## src/rtl/data_cache_if.sv

```systemverilog
// Core-side request/response and backing-memory bus of the data cache.
// slave is the cache's view; master is the core plus memory environment.
interface data_cache_if;
  logic        core_enabled_i;
  logic [29:0] core_address_i;
  logic [3:0]  core_write_en_i;
  logic [31:0] core_data_i;
  logic [31:0] core_data_o;
  logic        core_blocking_n_o;
  logic        mem_req_o;
  logic        mem_we_o;
  logic [29:0] mem_addr_o;
  logic [31:0] mem_wdata_o;
  logic [3:0]  mem_wstrb_o;
  logic [31:0] mem_rdata_i;
  logic        mem_ack_i;

  modport slave (
    input  core_enabled_i, core_address_i, core_write_en_i, core_data_i,
    output core_data_o, core_blocking_n_o,
    output mem_req_o, mem_we_o, mem_addr_o, mem_wdata_o, mem_wstrb_o,
    input  mem_rdata_i, mem_ack_i
  );

  modport master (
    output core_enabled_i, core_address_i, core_write_en_i, core_data_i,
    input  core_data_o, core_blocking_n_o,
    input  mem_req_o, mem_we_o, mem_addr_o, mem_wdata_o, mem_wstrb_o,
    output mem_rdata_i, mem_ack_i
  );
endinterface

```

## src/rtl/data_cache.sv

```systemverilog
// Direct-mapped, one-word-per-line, write-through/no-write-allocate data cache
// with zero-latency load hits and load hit/miss counters.
module data_cache #(
  parameter int unsigned LINES = 16,
  parameter int unsigned IDX_W = $clog2(LINES)
) (
  input  logic              clk_i,
  input  logic              rst_i,
  data_cache_if.slave       bus,
  input  logic              invalidate_i,
  output logic [31:0]       hit_count_o,
  output logic [31:0]       miss_count_o
);

  localparam int unsigned TAG_W = 30 - IDX_W;

  localparam logic [1:0] S_IDLE    = 2'd0;
  localparam logic [1:0] S_RD_MISS = 2'd1;
  localparam logic [1:0] S_WR_THRU = 2'd2;
  localparam logic [1:0] S_DONE    = 2'd3;

  logic [1:0]       r_state;
  logic [LINES-1:0] r_valid;
  logic [TAG_W-1:0] r_tag  [LINES];
  logic [31:0]      r_data [LINES];
  logic [31:0]      r_ldata;
  logic [31:0]      r_hits;
  logic [31:0]      r_misses;

  logic [IDX_W-1:0] w_idx;
  logic [TAG_W-1:0] w_tag;
  logic             w_idle;
  logic             w_busy;
  logic             w_store;
  logic             w_load;
  logic             w_inv;
  logic             w_hit;

  assign w_idx   = bus.core_address_i[IDX_W-1:0];
  assign w_tag   = bus.core_address_i[29:IDX_W];
  assign w_idle  = (r_state == S_IDLE);
  assign w_busy  = (r_state == S_RD_MISS) || (r_state == S_WR_THRU);
  assign w_store = |bus.core_write_en_i;
  assign w_load  = bus.core_enabled_i && !w_store;
  assign w_inv   = invalidate_i && w_idle;
  // A load arriving together with an invalidate must see the line as gone.
  assign w_hit   = r_valid[w_idx] && (r_tag[w_idx] == w_tag) && !w_inv;

  assign bus.core_blocking_n_o = !rst_i ||
      !(w_busy || (w_idle && bus.core_enabled_i && (w_store || !w_hit)));
  assign bus.core_data_o = (w_idle && w_load && w_hit) ? r_data[w_idx] : r_ldata;

  assign bus.mem_req_o   = w_busy;
  assign bus.mem_we_o    = (r_state == S_WR_THRU);
  assign bus.mem_addr_o  = bus.core_address_i;
  assign bus.mem_wdata_o = bus.core_data_i;
  assign bus.mem_wstrb_o = (r_state == S_WR_THRU) ? bus.core_write_en_i : '0;

  assign hit_count_o  = r_hits;
  assign miss_count_o = r_misses;

  always_ff @(posedge clk_i or negedge rst_i) begin
    if (!rst_i) begin
      r_state  <= S_IDLE;
      r_valid  <= '0;
      r_ldata  <= '0;
      r_hits   <= '0;
      r_misses <= '0;
    end else begin
      case (r_state)
        S_IDLE: begin
          if (w_inv) r_valid <= '0;
          if (bus.core_enabled_i) begin
            if (w_store) begin
              r_state <= S_WR_THRU;
            end else if (w_hit) begin
              r_hits <= r_hits + 32'd1;
            end else begin
              r_misses <= r_misses + 32'd1;
              r_state  <= S_RD_MISS;
            end
          end
        end
        S_RD_MISS: begin
          if (bus.mem_ack_i) begin
            r_valid[w_idx] <= 1'b1;
            r_ldata        <= bus.mem_rdata_i;
            r_state        <= S_DONE;
          end
        end
        S_WR_THRU: begin
          if (bus.mem_ack_i) r_state <= S_DONE;
        end
        default: r_state <= S_IDLE;
      endcase
    end
  end

  // Line payload carries no reset; only the valid bits gate its use.
  always_ff @(posedge clk_i) begin
    if ((r_state == S_RD_MISS) && bus.mem_ack_i) begin
      r_tag[w_idx]  <= w_tag;
      r_data[w_idx] <= bus.mem_rdata_i;
    end else if ((r_state == S_WR_THRU) && bus.mem_ack_i && w_hit) begin
      for (int unsigned b = 0; b < 4; b++) begin
        if (bus.core_write_en_i[b]) r_data[w_idx][8*b +: 8] <= bus.core_data_i[8*b +: 8];
      end
    end
  end

endmodule

```

## src/flat_wrapper.sv

```systemverilog
// flat-port wrapper written by rule: the top's interface ports become plain ports
module data_cache_flat 
#(
  parameter int unsigned LINES = 16,
  parameter int unsigned IDX_W = $clog2(LINES)
)
  (clk_i, rst_i, invalidate_i, hit_count_o, miss_count_o, bus_core_enabled_i, bus_core_address_i, bus_core_write_en_i, bus_core_data_i, bus_core_data_o, bus_core_blocking_n_o, bus_mem_req_o, bus_mem_we_o, bus_mem_addr_o, bus_mem_wdata_o, bus_mem_wstrb_o, bus_mem_rdata_i, bus_mem_ack_i);
  data_cache_if bus_i ();
  input  logic clk_i;
  input  logic rst_i;
  input  logic invalidate_i;
  output logic [31:0] hit_count_o;
  output logic [31:0] miss_count_o;
  input wire logic [$bits(bus_i.core_enabled_i)-1:0] bus_core_enabled_i;
  input wire logic [$bits(bus_i.core_address_i)-1:0] bus_core_address_i;
  input wire logic [$bits(bus_i.core_write_en_i)-1:0] bus_core_write_en_i;
  input wire logic [$bits(bus_i.core_data_i)-1:0] bus_core_data_i;
  output wire logic [$bits(bus_i.core_data_o)-1:0] bus_core_data_o;
  output wire logic [$bits(bus_i.core_blocking_n_o)-1:0] bus_core_blocking_n_o;
  output wire logic [$bits(bus_i.mem_req_o)-1:0] bus_mem_req_o;
  output wire logic [$bits(bus_i.mem_we_o)-1:0] bus_mem_we_o;
  output wire logic [$bits(bus_i.mem_addr_o)-1:0] bus_mem_addr_o;
  output wire logic [$bits(bus_i.mem_wdata_o)-1:0] bus_mem_wdata_o;
  output wire logic [$bits(bus_i.mem_wstrb_o)-1:0] bus_mem_wstrb_o;
  input wire logic [$bits(bus_i.mem_rdata_i)-1:0] bus_mem_rdata_i;
  input wire logic [$bits(bus_i.mem_ack_i)-1:0] bus_mem_ack_i;
  assign bus_i.core_enabled_i = bus_core_enabled_i;
  assign bus_i.core_address_i = bus_core_address_i;
  assign bus_i.core_write_en_i = bus_core_write_en_i;
  assign bus_i.core_data_i = bus_core_data_i;
  assign bus_core_data_o = bus_i.core_data_o;
  assign bus_core_blocking_n_o = bus_i.core_blocking_n_o;
  assign bus_mem_req_o = bus_i.mem_req_o;
  assign bus_mem_we_o = bus_i.mem_we_o;
  assign bus_mem_addr_o = bus_i.mem_addr_o;
  assign bus_mem_wdata_o = bus_i.mem_wdata_o;
  assign bus_mem_wstrb_o = bus_i.mem_wstrb_o;
  assign bus_i.mem_rdata_i = bus_mem_rdata_i;
  assign bus_i.mem_ack_i = bus_mem_ack_i;
  data_cache #(.LINES(LINES), .IDX_W(IDX_W)) u_core (.clk_i(clk_i), .rst_i(rst_i), .bus(bus_i), .invalidate_i(invalidate_i), .hit_count_o(hit_count_o), .miss_count_o(miss_count_o));
endmodule
```

## config.mk

```make
export PLATFORM = ihp-sg13g2
export DESIGN_NAME = data_cache_flat
export DESIGN_NICKNAME = d
export VERILOG_FILES = /design/src/rtl/data_cache_if.sv /design/src/rtl/data_cache.sv /design/src/flat_wrapper.sv
export SDC_FILE = /design/constraint.sdc
export NUM_CORES = 1
export LEC_CHECK = 0
export BUFFER_PORTS_ARGS = -buffer_cell sg13g2_buf_2
export CORE_UTILIZATION = 50
export DETAILED_ROUTE_END_ITERATION = 12
export GPL_TIMING_DRIVEN = 0
export PLACE_DENSITY = 0.69
export SLEW_MARGIN = 10
export SYNTH_ARGS = -nofsm -noshare
export SYNTH_HDL_FRONTEND = slang
export SYNTH_SLANG_ARGS = --single-unit
```

## constraint.sdc

```tcl
create_clock -name clk_i -period 3.8 [get_ports clk_i]
set_input_delay 0.95 -clock clk_i [delete_from_list [all_inputs] [get_ports clk_i]]
set_output_delay 0.95 -clock clk_i [all_outputs]
set_load 0.02 [all_outputs]
```

## ihp-sg13g2_excerpts/config.mk

```make
# Excerpt of ihp-sg13g2/config.mk
# The design's config.mk overrides what is set with ?=.
export DONT_USE_CELLS += \
sg13g2_lgcp_1 \
sg13g2_sighold \
sg13g2_slgcp_1 \
sg13g2_dfrbp_2
export IO_PLACER_V ?= Metal2
export IO_PLACER_H ?= Metal3
export MIN_ROUTING_LAYER    ?= Metal2
export MAX_ROUTING_LAYER    ?= Metal5
```

## ihp-sg13g2_excerpts/tech.lef

```lef
# Excerpt of ihp-sg13g2/lef/sg13g2_tech.lef
LAYER Metal1
  TYPE ROUTING ;
  DIRECTION HORIZONTAL ;
  PITCH 0.42 ;
  WIDTH 0.16 ;
END Metal1
LAYER Metal2
  TYPE ROUTING ;
  DIRECTION VERTICAL ;
  PITCH 0.48 ;
  WIDTH 0.20 ;
END Metal2
LAYER Metal3
  TYPE ROUTING ;
  DIRECTION HORIZONTAL ;
  PITCH 0.42 ;
  WIDTH 0.20 ;
END Metal3
LAYER Metal4
  TYPE ROUTING ;
  DIRECTION VERTICAL ;
  PITCH 0.48 ;
  WIDTH 0.20 ;
END Metal4
LAYER Metal5
  TYPE ROUTING ;
  DIRECTION HORIZONTAL ;
  PITCH 0.42 ;
  WIDTH 0.20 ;
END Metal5
# Excerpt of ihp-sg13g2/lef/sg13g2_stdcell.lef
SITE CoreSite
  CLASS CORE ;
  SIZE 0.48 BY 3.78 ;
END CoreSite
```

## ihp-sg13g2_excerpts/setRC.tcl

```tcl
# Excerpt of ihp-sg13g2/setRC.tcl
# Resistance in kohm and capacitance in pF, per um of wire. Final timing uses extracted values instead.
set_layer_rc -layer Metal2 -resistance 2.53519E-03 -capacitance 1.69121E-04
set_layer_rc -layer Metal3 -resistance 1.54329E-03 -capacitance 1.82832E-04
set_layer_rc -layer Metal4 -resistance 6.31424E-04 -capacitance 1.66454E-04
set_layer_rc -layer Metal5 -resistance 6.84051E-04 -capacitance 8.57431E-05
set_wire_rc -signal -resistance 2.07259E-03 -capacitance 1.73072E-04
set_wire_rc -clock -resistance 2.48603E-03 -capacitance 1.44812E-04
```

## ihp-sg13g2_excerpts/cells.lib

```liberty
/* Excerpt of the cell library that the flow read, with its values unchanged. It holds, for a
   selection of cell families, the type with the most total area after synthesis of run 1. It also
   covers part of the worst setup path after layout of run 1. Delay tables are given for some arcs
   of that path, cut to the rows and columns near its slews and loads. Of an arc's conditions, only
   those that set its delay on the path are kept. Other cells, attributes and tables are omitted. */
/* ihp-sg13g2/lib/sg13g2_stdcell_typ_1p20V_25C.lib */
library (sg13g2_stdcell_typ_1p20V_25C) {
  delay_model : table_lookup;
  capacitive_load_unit (1,pf);
  leakage_power_unit : "1pW";
  time_unit : "1ns";
  voltage_unit : "1V";
  nom_temperature : 25;
  nom_voltage : 1.2;
  operating_conditions (sg13g2_stdcell_typ_1p20V_25C) {
    process : 1;
    temperature : 25;
    voltage : 1.2;
  }
  lu_table_template (TIMING_DELAY_7x7ds1) {
    variable_1 : input_net_transition;
    variable_2 : total_output_net_capacitance;
  }
  cell (sg13g2_a22oi_1) {
    area : 10.8486;
    cell_leakage_power : 138.865;
    pin (Y) {
      direction : "output";
      function : "!((A1*A2)+(B1*B2))";
      max_capacitance : 0.3;
    }
    pin (A1) {
      direction : "input";
      capacitance : 0.00310361;
    }
    pin (A2) {
      direction : "input";
      capacitance : 0.00309569;
    }
    pin (B1) {
      direction : "input";
      capacitance : 0.00303787;
    }
    pin (B2) {
      direction : "input";
      capacitance : 0.00301539;
    }
  }
  cell (sg13g2_buf_16) {
    area : 45.36;
    pin (X) {
      direction : "output";
      function : "A";
      max_capacitance : 4.8;
      timing () {
        related_pin : "A";
        timing_sense : positive_unate;
        timing_type : combinational;
        cell_rise (TIMING_DELAY_7x7ds1) {
          index_1 ("0.0186, 0.0966");
          index_2 ("0.001, 0.3744");
          values ( \
            "0.0559696, 0.129942", \
            "0.09361, 0.168776" \
          );
        }
      }
    }
    pin (A) {
      direction : "input";
      capacitance : 0.0170499;
    }
  }
  cell (sg13g2_buf_4) {
    area : 14.5152;
    pin (X) {
      direction : "output";
      function : "A";
      max_capacitance : 1.2;
      timing () {
        related_pin : "A";
        timing_sense : positive_unate;
        timing_type : combinational;
        cell_rise (TIMING_DELAY_7x7ds1) {
          index_1 ("0.0186, 0.0966");
          index_2 ("0.001, 0.0936, 0.156, 0.2592");
          values ( \
            "0.0708627, 0.146472, 0.190494, 0.262318", \
            "0.112562, 0.189354, 0.233147, 0.305124" \
          );
        }
      }
    }
    pin (A) {
      direction : "input";
      capacitance : 0.00370215;
    }
  }
  cell (sg13g2_dfrbpq_1) {
    area : 48.9888;
    cell_leakage_power : 510.516;
    pin (Q) {
      direction : "output";
      function : "IQ";
      max_capacitance : 0.3;
    }
    pin (CLK) {
      direction : "input";
      capacitance : 0.00276968;
    }
    pin (D) {
      direction : "input";
      capacitance : 0.00141962;
    }
    pin (RESET_B) {
      direction : "input";
      capacitance : 0.00508666;
    }
    ff (IQ,IQN) {
      clear : "RESET_B'";
      clocked_on : "CLK";
      next_state : "D";
    }
  }
  cell (sg13g2_mux2_1) {
    area : 18.144;
    cell_leakage_power : 246.339;
    pin (X) {
      direction : "output";
      function : "(!S*A0)+(S*A1)";
      max_capacitance : 0.3;
    }
    pin (A0) {
      direction : "input";
      capacitance : 0.00278055;
    }
    pin (A1) {
      direction : "input";
      capacitance : 0.00288461;
    }
    pin (S) {
      direction : "input";
      capacitance : 0.00505031;
    }
  }
  cell (sg13g2_mux4_1) {
    area : 38.1024;
    pin (X) {
      direction : "output";
      function : "(A0*(!S0*!S1))+(A1*(S0*!S1))+(A2*(!S0*S1))+(A3*(S0*S1))";
      max_capacitance : 0.3;
      timing () {
        related_pin : "A1";
        timing_sense : positive_unate;
        timing_type : combinational;
        cell_fall (TIMING_DELAY_7x7ds1) {
          index_1 ("0.0966, 0.174");
          index_2 ("0.001, 0.0234, 0.039");
          values ( \
            "0.192336, 0.271941, 0.311543", \
            "0.216692, 0.296882, 0.336367" \
          );
        }
      }
      timing () {
        related_pin : "S1";
        timing_sense : negative_unate;
        timing_type : combinational;
        when : "(A0 * !A2 * !S0)";
        cell_fall (TIMING_DELAY_7x7ds1) {
          index_1 ("0.174, 0.3294, 0.6408");
          index_2 ("0.0234, 0.039");
          values ( \
            "0.241906, 0.281089", \
            "0.271724, 0.310685", \
            "0.314133, 0.353394" \
          );
        }
      }
    }
    pin (A0) {
      direction : "input";
      capacitance : 0.0027824;
    }
    pin (A1) {
      direction : "input";
      capacitance : 0.00275974;
    }
    pin (A2) {
      direction : "input";
      capacitance : 0.00278105;
    }
    pin (A3) {
      direction : "input";
      capacitance : 0.00284281;
    }
    pin (S0) {
      direction : "input";
      capacitance : 0.00824878;
    }
    pin (S1) {
      direction : "input";
      capacitance : 0.00501805;
    }
  }
  cell (sg13g2_nand3_1) {
    area : 9.072;
    cell_leakage_power : 87.1848;
    pin (Y) {
      direction : "output";
      function : "!(A*B*C)";
      max_capacitance : 0.3;
    }
    pin (A) {
      direction : "input";
      capacitance : 0.00287977;
    }
    pin (B) {
      direction : "input";
      capacitance : 0.00300949;
    }
    pin (C) {
      direction : "input";
      capacitance : 0.00297917;
    }
  }
}
```

# Cells and area after synthesis of run 1, for the excerpt's cell types
# synth_cell_usage
lib_cell	n	total_area_um2
dfrbpq_1	1042	51046.3
nand3_1	1577	14306.5
mux2_1	555	10069.9
mux4_1	256	9754.2
a22oi_1	530	5749.8
buf_16	80	3628.8
buf_4	40	580.6
other types (28)	1125	10659.6
all cells	5205	105795.8

# Slew, load and delay along the final worst setup path of run 1
# Loads are pin plus wire capacitance. Wire resistance can move a delay away from a plain table lookup.
# layout_launch
path_kind	input port to output port
port_arrival_ns	0.9500
# layout_path_arcs
lib_cell	pins	edges	wire_delay_in_ns	input_transition_ns	load_cap_pF	arc_delay_ns	t_out_ns
buf_16	A->X	rise->rise	0.0002	0.0005	0.0397	0.0546	1.0049
buf_16	A->X	rise->rise	0.0008	0.0226	0.0225	0.0621	1.0678
buf_16	A->X	rise->rise	0.0002	0.0197	0.0820	0.0721	1.1402
buf_8	A->X	rise->rise	0.0015	0.0331	0.0492	0.0810	1.2226
buf_4	A->X	rise->rise	0.0006	0.0369	0.0988	0.1585	1.3818
buf_8	A->X	rise->rise	0.0034	0.1101	0.0665	0.1230	1.5081
buf_4	A->X	rise->rise	0.0000	0.0478	0.0778	0.1478	1.6559
buf_4	A->X	rise->rise	0.0036	0.0924	0.0122	0.1196	1.7791
buf_1	A->X	rise->rise	0.0001	0.0322	0.0468	0.1858	1.9650
buf_1	A->X	rise->rise	0.0010	0.1954	0.0445	0.2335	2.1995
buf_2	A->X	rise->rise	0.0002	0.1868	0.0955	0.2596	2.4594
buf_1	A->X	rise->rise	0.0007	0.1996	0.0446	0.2344	2.6944
buf_2	A->X	rise->rise	0.0000	0.1872	0.0920	0.2546	2.9491
mux4_1	S1->X	rise->fall	0.0047	0.1927	0.0248	0.2486	3.2024
mux4_1	A1->X	fall->fall	0.0010	0.1025	0.0048	0.2076	3.4110
mux2_2	A0->X	fall->fall	0.0000	0.0525	0.0230	0.1738	3.5848
buf_8	A->X	fall->fall	0.0009	0.0662	0.0231	0.0935	3.6792
# layout_capture
arrival_ns	3.6796
required_ns	2.8500
slack_ns	-0.8296

==> results of run 1 <==
-- path summary, 6_finish.rpt --
check / to / slack, ns / cells after the start
min in group asynchronous: u_core.r_valid[15]$_DFFE_PN0P_ / 1.04 / 2
worst max-delay path: bus_core_data_o[28] / -0.83 / 17
max in group asynchronous: u_core.miss_count_o[24]$_DFFE_PN0P_ / 1.87 / 5
worst max register to register: u_core.r_data[4][6]$_DFFE_PP_ / 0.52 / 18
worst min register to register: u_core.miss_count_o[31]$_DFFE_PN0P_ / 0.28 / 1
worst min-delay path: u_core.miss_count_o[31]$_DFFE_PN0P_ / 0.28 / 1
-- metal layers --
| layer | routed length, um | track usage (%) |
|---|---|---|
| Metal2 | 147000 | 38.4 |
| Metal3 | 155000 | 28.7 |
| Metal4 | 43200 | 4.76 |
| Metal5 | 4010 | 0.498 |
-- area by class of cell --
cell class / count / area share [%]
sequential: 1042 / 39.6
multi-input combinational: 3327 / 34.4
buffer: 805 / 8.29
clock buffer: 184 / 6.48
timing repair buffer: 789 / 5.89
tie: 928 / 5.23
inverter: 28 / 0.122
antenna: 5 / 0.0211
-- power breakdown --
group / total, mW / internal (mW) / switching, mW
Sequential: 16.7 / 16.2 / 0.553
Clock: 10.7 / 7.05 / 3.67
Combinational: 4.63 / 2.30 / 2.32
Total: 32.1 / 25.5 / 6.55
-- critical path: cells and delay by family --
kind	cells	cell delay, ns
buffers and inverters	14	2.06
multiplexers	3	0.63
-- kinds of logic (layout without fill, tap and decap cells) --
| family | Yosys count | count (layout) |
|---|---|---|
| XOR/XNOR | 99 | 99 |
| AO/OA/AOI/OAI | 566 | 566 |
| AND/OR/NAND/NOR | 1851 | 1851 |
| other | 1 | 933 |
| flip-flops | 1042 | 1042 |
| buffers and inverters | 835 | 1806 |
| multiplexers | 811 | 811 |
-- flip-flops by register name (all words and copies together) (netlist names) --
name / count
u_core.r_valid: 16
u_core.r_tag: 416
u_core.miss_count_o: 32
u_core.r_ldata: 32
u_core.r_state: 2
u_core.hit_count_o: 32
u_core.r_data: 512
-- cells in the final DEF (no fill, tap or decap), drive strengths merged --
master	Yosys	final
o21ai	14	14
dfrbpq	1042	1042
and2	36	36
nor2	83	83
inv	28	28
mux2	555	555
or3	2	2
xnor2	78	78
nand3b	6	6
and4	20	20
nor3	20	20
or2	4	4
nand4	31	31
nand3	1577	1577
a22oi	530	530
a221oi	5	5
antennanp	0	5
xor2	21	21
mux4	256	256
buf	807	1778
nand2	35	35
and3	7	7
nor4	8	8
a21o	2	2
tiehi	1	928
nand2b	12	12
a21oi	15	15
nor2b	10	10
-- stage by stage --
step | cell area (um2) | setup TNS [ns]
final | 129000 | -29.97
after global routing | 129000 | -30.67
after CTS | 129000 | -29.85
after detailed placement | 118000 | -1223.25
after global placement | 114000 | -88.43
after floorplan | 113000 | 0
-- timing repair --
item | CTS | global route
hold buffers | 0 | 0
pin swaps | 11 | 8
setup buffers | 26 | 12
resized for setup | 229 | 38
hold endpoints to repair | 0 | 0
setup endpoints to repair | 766 | 144
==> impl_metrics.json, run 1 <==
{
  "status": "finished with violations",
  "failed_checks": "max-fanout violations, negative setup slack",
  "fp.dieH_um": 495,
  "dp_slack_ns": -2.74,
  "multi_input_area_um2": 44300,
  "max_freq_mhz": 216,
  "rr_startpoint": "u_core.r_tag[14][4]$_DFFE_PP_",
  "grt_overflow": 0,
  "track_usage_pct": 17.8,
  "dp_hpwl_mm": 279,
  "worstPathRequired_ns": 2.85,
  "power.total_mw": 32.1,
  "insertion_delay_ns": 0.43,
  "fin_ws_ns": -0.830,
  "maxCapViolations": 0,
  "seqCellArea_um2": 51000,
  "cts_tree": "built",
  "drt_first_iter_violations": 5522,
  "yosysSeqAreaShare_pct": 48.2,
  "syn_area_um2": 106000,
  "io_buffers": 178,
  "synth_xor_area_share_pct": 1.36,
  "final_core_util_pct": 61.3,
  "power_density_nw_per_um2": 249,
  "setup_viol": 133,
  "die_w_um": 495,
  "dp_cells": 6884,
  "synth-compound-area-share_pct": 5.78,
  "rows": 121,
  "start_util_pct": 50.4,
  "p_leak_nw": 6120,
  "drv_fanout": 2,
  "synth.largest_area_cell": "dfrbpq_1",
  "finalNonFillerCells": 7108,
  "globalplace.congestion": 0.551,
  "endpoint_kind": "primary output",
  "drt-total-wl_mm": 349,
  "yosys.area_share.simple_pct": 15.9,
  "drtPass1Iterations": 5,
  "finClkSkew_ns": 0.0220,
  "worst_pin_slew_ns": 0.528,
  "cts_sinks": 1042,
  "postSynthCellCount": 5205,
  "ys.warnings.count": 1,
  "layout.nets": 7204,
  "hp-class": "reg2reg",
  "vias": 52900,
  "finalHoldViolCount": 0,
  "yosys-top-cells-area": "dfrbpq_1 (48%), nand3_1 (14%), mux2_1 (9.5%)",
  "min_period_ns": 4.63,
  "startpoint": "bus_core_address_i[1]",
  "critical_path.max_stage_delay_ns": 0.26,
  "path_class": "in2out",
  "detail_route.drc_violations": 0,
  "yosys_register_bits": 1042,
  "cp_cell_sequence": "buf_16 > buf_16 > buf_16 > buf_8 > buf_4 > buf_8 > buf_4 > buf_4 > buf_1 > buf_1 > buf_2 > buf_1 > buf_2 > mux4_1 > mux4_1 > mux2_2 > buf_8",
  "antenna_found_initial": 3,
  "final_layout_size_suffix_gt1_share_pct": 11.0,
  "grt_start_max_net_pins": 17,
  "cp-start-kind": "input pin",
  "areaGrowthSynthToFinish_pct": 21.8,
  "fillCellCount": 10100,
  "cts_root_buffer": "buf_16",
  "top_level_ports": 268,
  "path_clk_slew_ns": 0.02,
  "maxSlewHeadroom_pct": 78.9,
  "ir_drop_v": 0.00521,
  "clockBufferDepth": 4,
  "grt_pass1_vias": 50900,
  "synth_top_area_share_pct": 48.2,
  "ys.flop_type": "dfrbpq_1",
  "core_um2": 210000,
  "wl_per_cell_um": 49.1,
  "synth_comb_area_leader": "multiplexers",
  "hp-start": "u_core.miss_count_o[31]$_DFFE_PN0P_",
  "finalCritPeriodShare_pct": 122,
  "synth_cell_types": 35,
  "worst_path_max_delay_cell": "buf_2",
  "worst-path-max-fanout": 8,
  "rsz0062_at_grt": "yes",
  "grt_pass1_wl_mm": 476,
  "worst_ep_arrival_time_ns": 3.68,
  "hold_ws_ns": 0.275,
  "synthMuxAreaShare_pct": 18.7,
  "n_tap_cell": 0,
  "via_per_inst": 7.45,
  "die_area_um2": 245000,
  "cts.htree.levels": 5,
  "synth.most_common_cell": "nand3_1",
  "ant_nets": 0,
  "avgSynthCellArea_um2": 20.3,
  "cts_made_buffers": 180,
  "finalMaxSlewViolations": 0,
  "synthTopCellsByCount": "nand3_1 (1577), dfrbpq_1 (1042), mux2_1 (555)"
}
No activity file was read; power rests on OpenSTA's default activity.
==> run 2, diff against run 1 <==
--- a/config.mk
+++ b/config.mk
@@ -5,11 +5,10 @@
 export SDC_FILE = /design/constraint.sdc
 export NUM_CORES = 1
 export LEC_CHECK = 0
-export BUFFER_PORTS_ARGS = -buffer_cell sg13g2_buf_2
-export CORE_UTILIZATION = 50
+export BUFFER_PORTS_ARGS = -buffer_cell sg13g2_buf_1
+export CORE_UTILIZATION = 25
 export DETAILED_ROUTE_END_ITERATION = 12
 export GPL_TIMING_DRIVEN = 0
-export PLACE_DENSITY = 0.69
 export SLEW_MARGIN = 10
 export SYNTH_ARGS = -nofsm -noshare
 export SYNTH_HDL_FRONTEND = slang
==> impl_metrics.json, run 2 (synthesized netlist as in run 1, its figures left out) <==
{
  "switching_share_pct": 20.5,
  "maxCapViolations": 0,
  "cts_made_buffers": 180,
  "cts_root_buffer": "buf_16",
  "wl_per_cell_um": 50.0,
  "finalMaxSlewViolations": 0,
  "cts.htree.levels": 5,
  "grt_pass1_wl_mm": 485,
  "finalCritPeriodShare_pct": 120,
  "drv_fanout": 2,
  "reg2reg_slack_ns": 0.56,
  "min_to": "u_core.miss_count_o[31]$_DFFE_PN0P_",
  "wl_metal3_mm": 168,
  "wl_metal2_mm": 147,
  "p_leak_nw": 19200,
  "dp_hpwl_mm": 287,
  "drt_first_iter_violations": 4711,
  "worst_pin_slew_ns": 0.637,
  "worst_ep_arrival_time_ns": 3.62,
  "dp_cells": 6885,
  "grt_overflow": 0,
  "rsz0062_at_grt": "yes",
  "globalplace.congestion": 0.539,
  "cts_sinks": 1042,
  "vias": 51700,
  "path_class": "in2out",
  "rows": 171,
  "failed_checks": "max-fanout violations, negative setup slack",
  "drtPass1Iterations": 7,
  "io_buffers": 178,
  "ant_nets": 0,
  "maxSlewHeadroom_pct": 74.6,
  "max_freq_mhz": 219,
  "die_area_um2": 470000,
  "n_tap_cell": 0,
  "fillCellCount": 26900,
  "hold-path-cell-count": 1,
  "r2r_end": "u_core.r_tag[4][23]$_DFFE_PP_",
  "min_period_ns": 4.57,
  "largestRegisters": "u_core.r_data: 512 flops, u_core.r_tag: 416 flops",
  "wl_metal4_mm": 34.9,
  "areaGrowthSynthToFinish_pct": 21.7,
  "track_usage_pct": 9.38,
  "status": "finished with violations",
  "final_core_util_pct": 30.6,
  "ir_drop_v": 0.00867,
  "p_int_mw": 25.5,
  "hold_ws_ns": 0.272,
  "power.total_mw": 32.1,
  "hp-start": "u_core.miss_count_o[31]$_DFFE_PN0P_",
  "power_density_nw_per_um2": 249,
  "pwr-share-comb_pct": 14.4,
  "setup_viol": 34,
  "layout.nets": 7207,
  "cts_tree": "built",
  "fp.dieH_um": 686,
  "pwr-share-clk_pct": 33.5,
  "finClkSkew_ns": 0.0216,
  "final_common_cell": "nand3_1",
  "finalNonFillerCells": 7112,
  "final_layout_size_suffix_gt1_share_pct": 8.99,
  "grt_start_max_net_pins": 17,
  "detail_route.drc_violations": 0,
  "antenna_found_initial": 20,
  "fin_ws_ns": -0.773,
  "endpoint_kind": "primary output",
  "die_w_um": 686,
  "worst-path-max-fanout": 8,
  "drt-total-wl_mm": 356,
  "p_switching_mw": 6.57,
  "start_util_pct": 25.2,
  "finalHoldViolCount": 0,
  "insertion_delay_ns": 0.43,
  "rr_startpoint": "u_core.r_state[0]$_DFFE_PN0P_",
  "hp-class": "reg2reg",
  "top_register": "u_core.r_data",
  "via_per_inst": 7.28,
  "core_um2": 420000,
  "seqPwrFrac_pct": 52.1,
  "r2r_cells": 13,
  "path_clk_slew_ns": 0.02,
  "top_level_ports": 268,
  "cp-start-kind": "input pin",
  "clockBufferDepth": 4,
  "layout_common_cells": "nand3_1 (1577), buf_1 (1168), dfrbpq_1 (1042)",
  "largest_reg_flops": 512,
  "grt_pass1_vias": 51400,
  "worstPathRequired_ns": 2.85
}
-- run 2: changes by cell type in the layout (fill, tap and decap cells not counted) --
cell	previous run	this run
antennanp	5	6
buf_4	64	65
mux2_1	527	538
mux2_2	28	17
buf_8	97	110
buf_2	294	148
buf_1	1031	1168
buf_16	292	290
-- run 2: what timing repair did --
item                                    4_1_cts  5_1_grt
setup buffers                                22       17
hold buffers                                  0        0
endpoints found under the setup margin      816      131
pin swaps                                    13       17
gates resized for setup                     277       50
-- run 2: routing by layer --
layer   up-vias  track usage [%]  share of wire (%)
Metal4      414             1.80                9.8
Metal1    23400                -                  -
Metal5        -            0.425                1.8
Metal2    24600             19.4                 41
Metal3     3381             16.2                 47
-- run 2: worst max-delay path by stage --
stage | startpoint | endpoint | slack, ns
floorplan | bus_core_address_i[0] | bus_core_data_o[22] | 0.13
global placement | rst_i | bus_core_blocking_n_o | -1.87
detailed placement | bus_core_address_i[3] | bus_core_data_o[7] | -2.63
CTS | bus_core_address_i[0] | bus_core_data_o[7] | -0.89
global route | bus_core_address_i[3] | bus_core_data_o[7] | -0.89
finish | bus_core_address_i[0] | bus_core_data_o[23] | -0.77
-- run 2: power by group through the flow --
stage	Combinational, mW	Sequential (mW)	Clock, mW
CTS	4.57	16.7	10.7
floorplan	2.80	16.6	0
detailed placement	4.18	16.8	0
finish	4.63	16.7	10.8
global placement	3.90	16.7	0
global route	4.92	16.8	11.1
-- run 2: stage by stage --
stage               setup TNS (ns)  cell area [um2]  worst slack (ns)
finish                      -22.81           129000            -0.773
floorplan                        0           113000             0.126
global placement           -173.86           114000             -1.87
detailed placement        -1204.30           118000             -2.63
CTS                         -30.62           128000            -0.887
global route                -27.79           129000            -0.892
-- run 2: layout make-up --
cell class	count	area [um2]	share of cell area, %
sequential	1042	51000	39.6
multi-input combinational	3327	44300	34.4
buffer	805	10600	8.23
clock buffer	184	8350	6.48
timing repair buffer	792	7580	5.88
tie	928	6740	5.23
inverter	28	158	0.123
antenna	6	32.7	0.0254
-- run 2: critical path: stages --
cell	delay [ns]
buf_16	0.06
buf_16	0.08
buf_8	0.08
buf_8	0.08
buf_4	0.16
buf_8	0.12
buf_4	0.17
buf_4	0.14
buf_2	0.15
buf_4	0.17
buf_4	0.19
buf_2	0.20
buf_4	0.22
mux4_1	0.27
mux4_1	0.23
mux2_2	0.24
buf_8	0.11
==> run 3, diff against run 2 <==
--- a/config.mk
+++ b/config.mk
@@ -6,7 +6,9 @@
 export NUM_CORES = 1
 export LEC_CHECK = 0
 export BUFFER_PORTS_ARGS = -buffer_cell sg13g2_buf_1
+export CORE_MARGIN = 20
 export CORE_UTILIZATION = 25
+export CTS_BUF_LIST = sg13g2_buf_8 sg13g2_buf_16
 export DETAILED_ROUTE_END_ITERATION = 12
 export GPL_TIMING_DRIVEN = 0
 export SLEW_MARGIN = 10
==> impl_metrics.json, run 3 (synthesized netlist as in run 1, its figures left out) <==
{
  "maxCapViolations": 0,
  "final_common_cell": "nand3_1",
  "grt_overflow": 0,
  "hold_ws_ns": 0.275,
  "drt_first_iter_violations": 4585,
  "path_clk_slew_ns": 0.02,
  "hold-path-cell-count": 1,
  "max_freq_mhz": 213,
  "cts_sinks": 1042,
  "worst_pin_slew_ns": 0.600,
  "p_leak_nw": 19200,
  "grt_start_max_net_pins": 17,
  "layout.nets": 7218,
  "largest_reg_flops": 512,
  "start_util_pct": 25.2,
  "vias": 52100,
  "failed_checks": "max-fanout violations, negative setup slack",
  "antenna_found_initial": 26,
  "io_buffers": 178,
  "finClkSkew_ns": 0.0148,
  "core_um2": 420000,
  "layout_common_cells": "nand3_1 (1577), buf_1 (1180), dfrbpq_1 (1042)",
  "placed_cell_area_um2": 118000,
  "tns_ns": -25.67,
  "grt_pass1_wl_mm": 486,
  "fp.dieH_um": 691,
  "n_tap_cell": 0,
  "cp-start-kind": "input pin",
  "ir_drop_v": 0.00831,
  "insertion_delay_ns": 0.43,
  "cts.htree.levels": 5,
  "clockBufferDepth": 4,
  "cts_made_buffers": 180,
  "rsz0062_at_grt": "yes",
  "globalplace.congestion": 0.531,
  "min_period_ns": 4.68,
  "die_area_um2": 477000,
  "worst-path-max-fanout": 8,
  "rows": 171,
  "drv_fanout": 2,
  "r2r_cells": 19,
  "seqCellArea_um2": 51000,
  "endpoint_kind": "primary output",
  "multi_input_area_um2": 44300,
  "status": "finished with violations",
  "track_usage_pct": 9.32,
  "finalMaxSlewViolations": 0,
  "final_area_um2": 129000,
  "dp_hpwl_mm": 288,
  "dp_slack_ns": -2.38,
  "cts_root_buffer": "buf_16",
  "worstPathRequired_ns": 2.85,
  "top_register": "u_core.r_data",
  "drt-total-wl_mm": 358,
  "worst_ep_arrival_time_ns": 3.73,
  "final_layout_size_suffix_gt1_share_pct": 8.89,
  "hp-class": "reg2reg",
  "maxSlewHeadroom_pct": 76.1,
  "cts_tree": "built",
  "top_level_ports": 268,
  "grt_pass1_vias": 51200,
  "power_density_nw_per_um2": 249,
  "via_per_inst": 7.31,
  "detail_route.drc_violations": 0,
  "drtPass1Iterations": 5,
  "finalHoldViolCount": 0,
  "areaGrowthSynthToFinish_pct": 22.0,
  "fin_ws_ns": -0.884,
  "largestRegisters": "u_core.r_data: 512 flops, u_core.r_tag: 416 flops",
  "die_w_um": 691,
  "finalCritPeriodShare_pct": 123,
  "fillCellCount": 26800,
  "wl_per_cell_um": 50.2,
  "ant_nets": 0,
  "path_class": "in2out",
  "setup_viol": 86
}
==> run 3: changes by cell type in the layout (fill, tap and decap cells not counted), sizes merged <==
cell       before   now
antennanp       6    16
buf          1781  1792
==> run 3: worst paths after layout <==
| kind | slack (ns) | endpoint | from |
|---|---|---|---|
| max | -0.88 | bus_core_data_o[23] | bus_core_address_i[1] |
| max reg2reg | 0.58 | u_core.r_data[8][11]$_DFFE_PP_ | u_core.r_tag[15][4]$_DFFE_PP_ |
| max in group asynchronous | 1.33 | u_core.miss_count_o[4]$_DFFE_PN0P_ | rst_i |
| min reg2reg | 0.28 | u_core.miss_count_o[31]$_DFFE_PN0P_ | u_core.miss_count_o[31]$_DFFE_PN0P_ |
| min in group asynchronous | 1.45 | u_core.r_valid[4]$_DFFE_PN0P_ | rst_i |
| min | 0.28 | u_core.miss_count_o[31]$_DFFE_PN0P_ | u_core.miss_count_o[31]$_DFFE_PN0P_ |
==> run 3: per-layer routing <==
| metal | global-route usage, % | vias up | wire length [um] |
|---|---|---|---|
| Metal5 | 0.433 | - | 5520 |
| Metal2 | 19.0 | 25000 | 147000 |
| Metal1 | - | 23400 | - |
| Metal4 | 1.85 | 354 | 34500 |
| Metal3 | 16.3 | 3385 | 171000 |
==> run 3: final cells by class <==
cell class	instances	share of cell area, %
clock buffer	184	6.47
buffer	805	8.26
tie	928	5.22
sequential	1042	39.6
inverter	28	0.122
timing repair buffer	803	6.02
multi-input combinational	3327	34.3
antenna	16	0.0675
==> run 3: repair_timing <==
action | CTS | global route
pin swaps | 13 | 7
hold buffers | 0 | 0
endpoints found under the setup margin | 810 | 295
setup buffers | 33 | 18
gates resized for setup | 278 | 63
==> run 3: per-stage QoR <==
stage	utilization, %	std cells	power (mW)
after CTS	30.6	7102	32.0
after global routing	30.7	7129	32.9
after floorplan	-	6132	19.4
final	30.7	7133	32.2
after global placement	27.1	6310	20.7
after detailed placement	28.1	6885	21.0
==> run 3: power breakdown <==
| group | switching (mW) | total, mW | internal [mW] |
|---|---|---|---|
| registers | 0.547 | 16.7 | 16.2 |
| clock network | 3.71 | 10.8 | 7.05 |
| logic | 2.37 | 4.67 | 2.30 |
==> run 3: critical path: stages <==
cell	delay (ns)
buf_8	0.06
buf_8	0.07
buf_16	0.08
buf_16	0.08
buf_16	0.08
buf_8	0.09
buf_16	0.08
buf_4	0.09
buf_1	0.21
buf_1	0.23
buf_1	0.37
buf_1	0.29
buf_2	0.27
mux4_1	0.19
mux4_1	0.22
mux2_2	0.24
buf_8	0.11
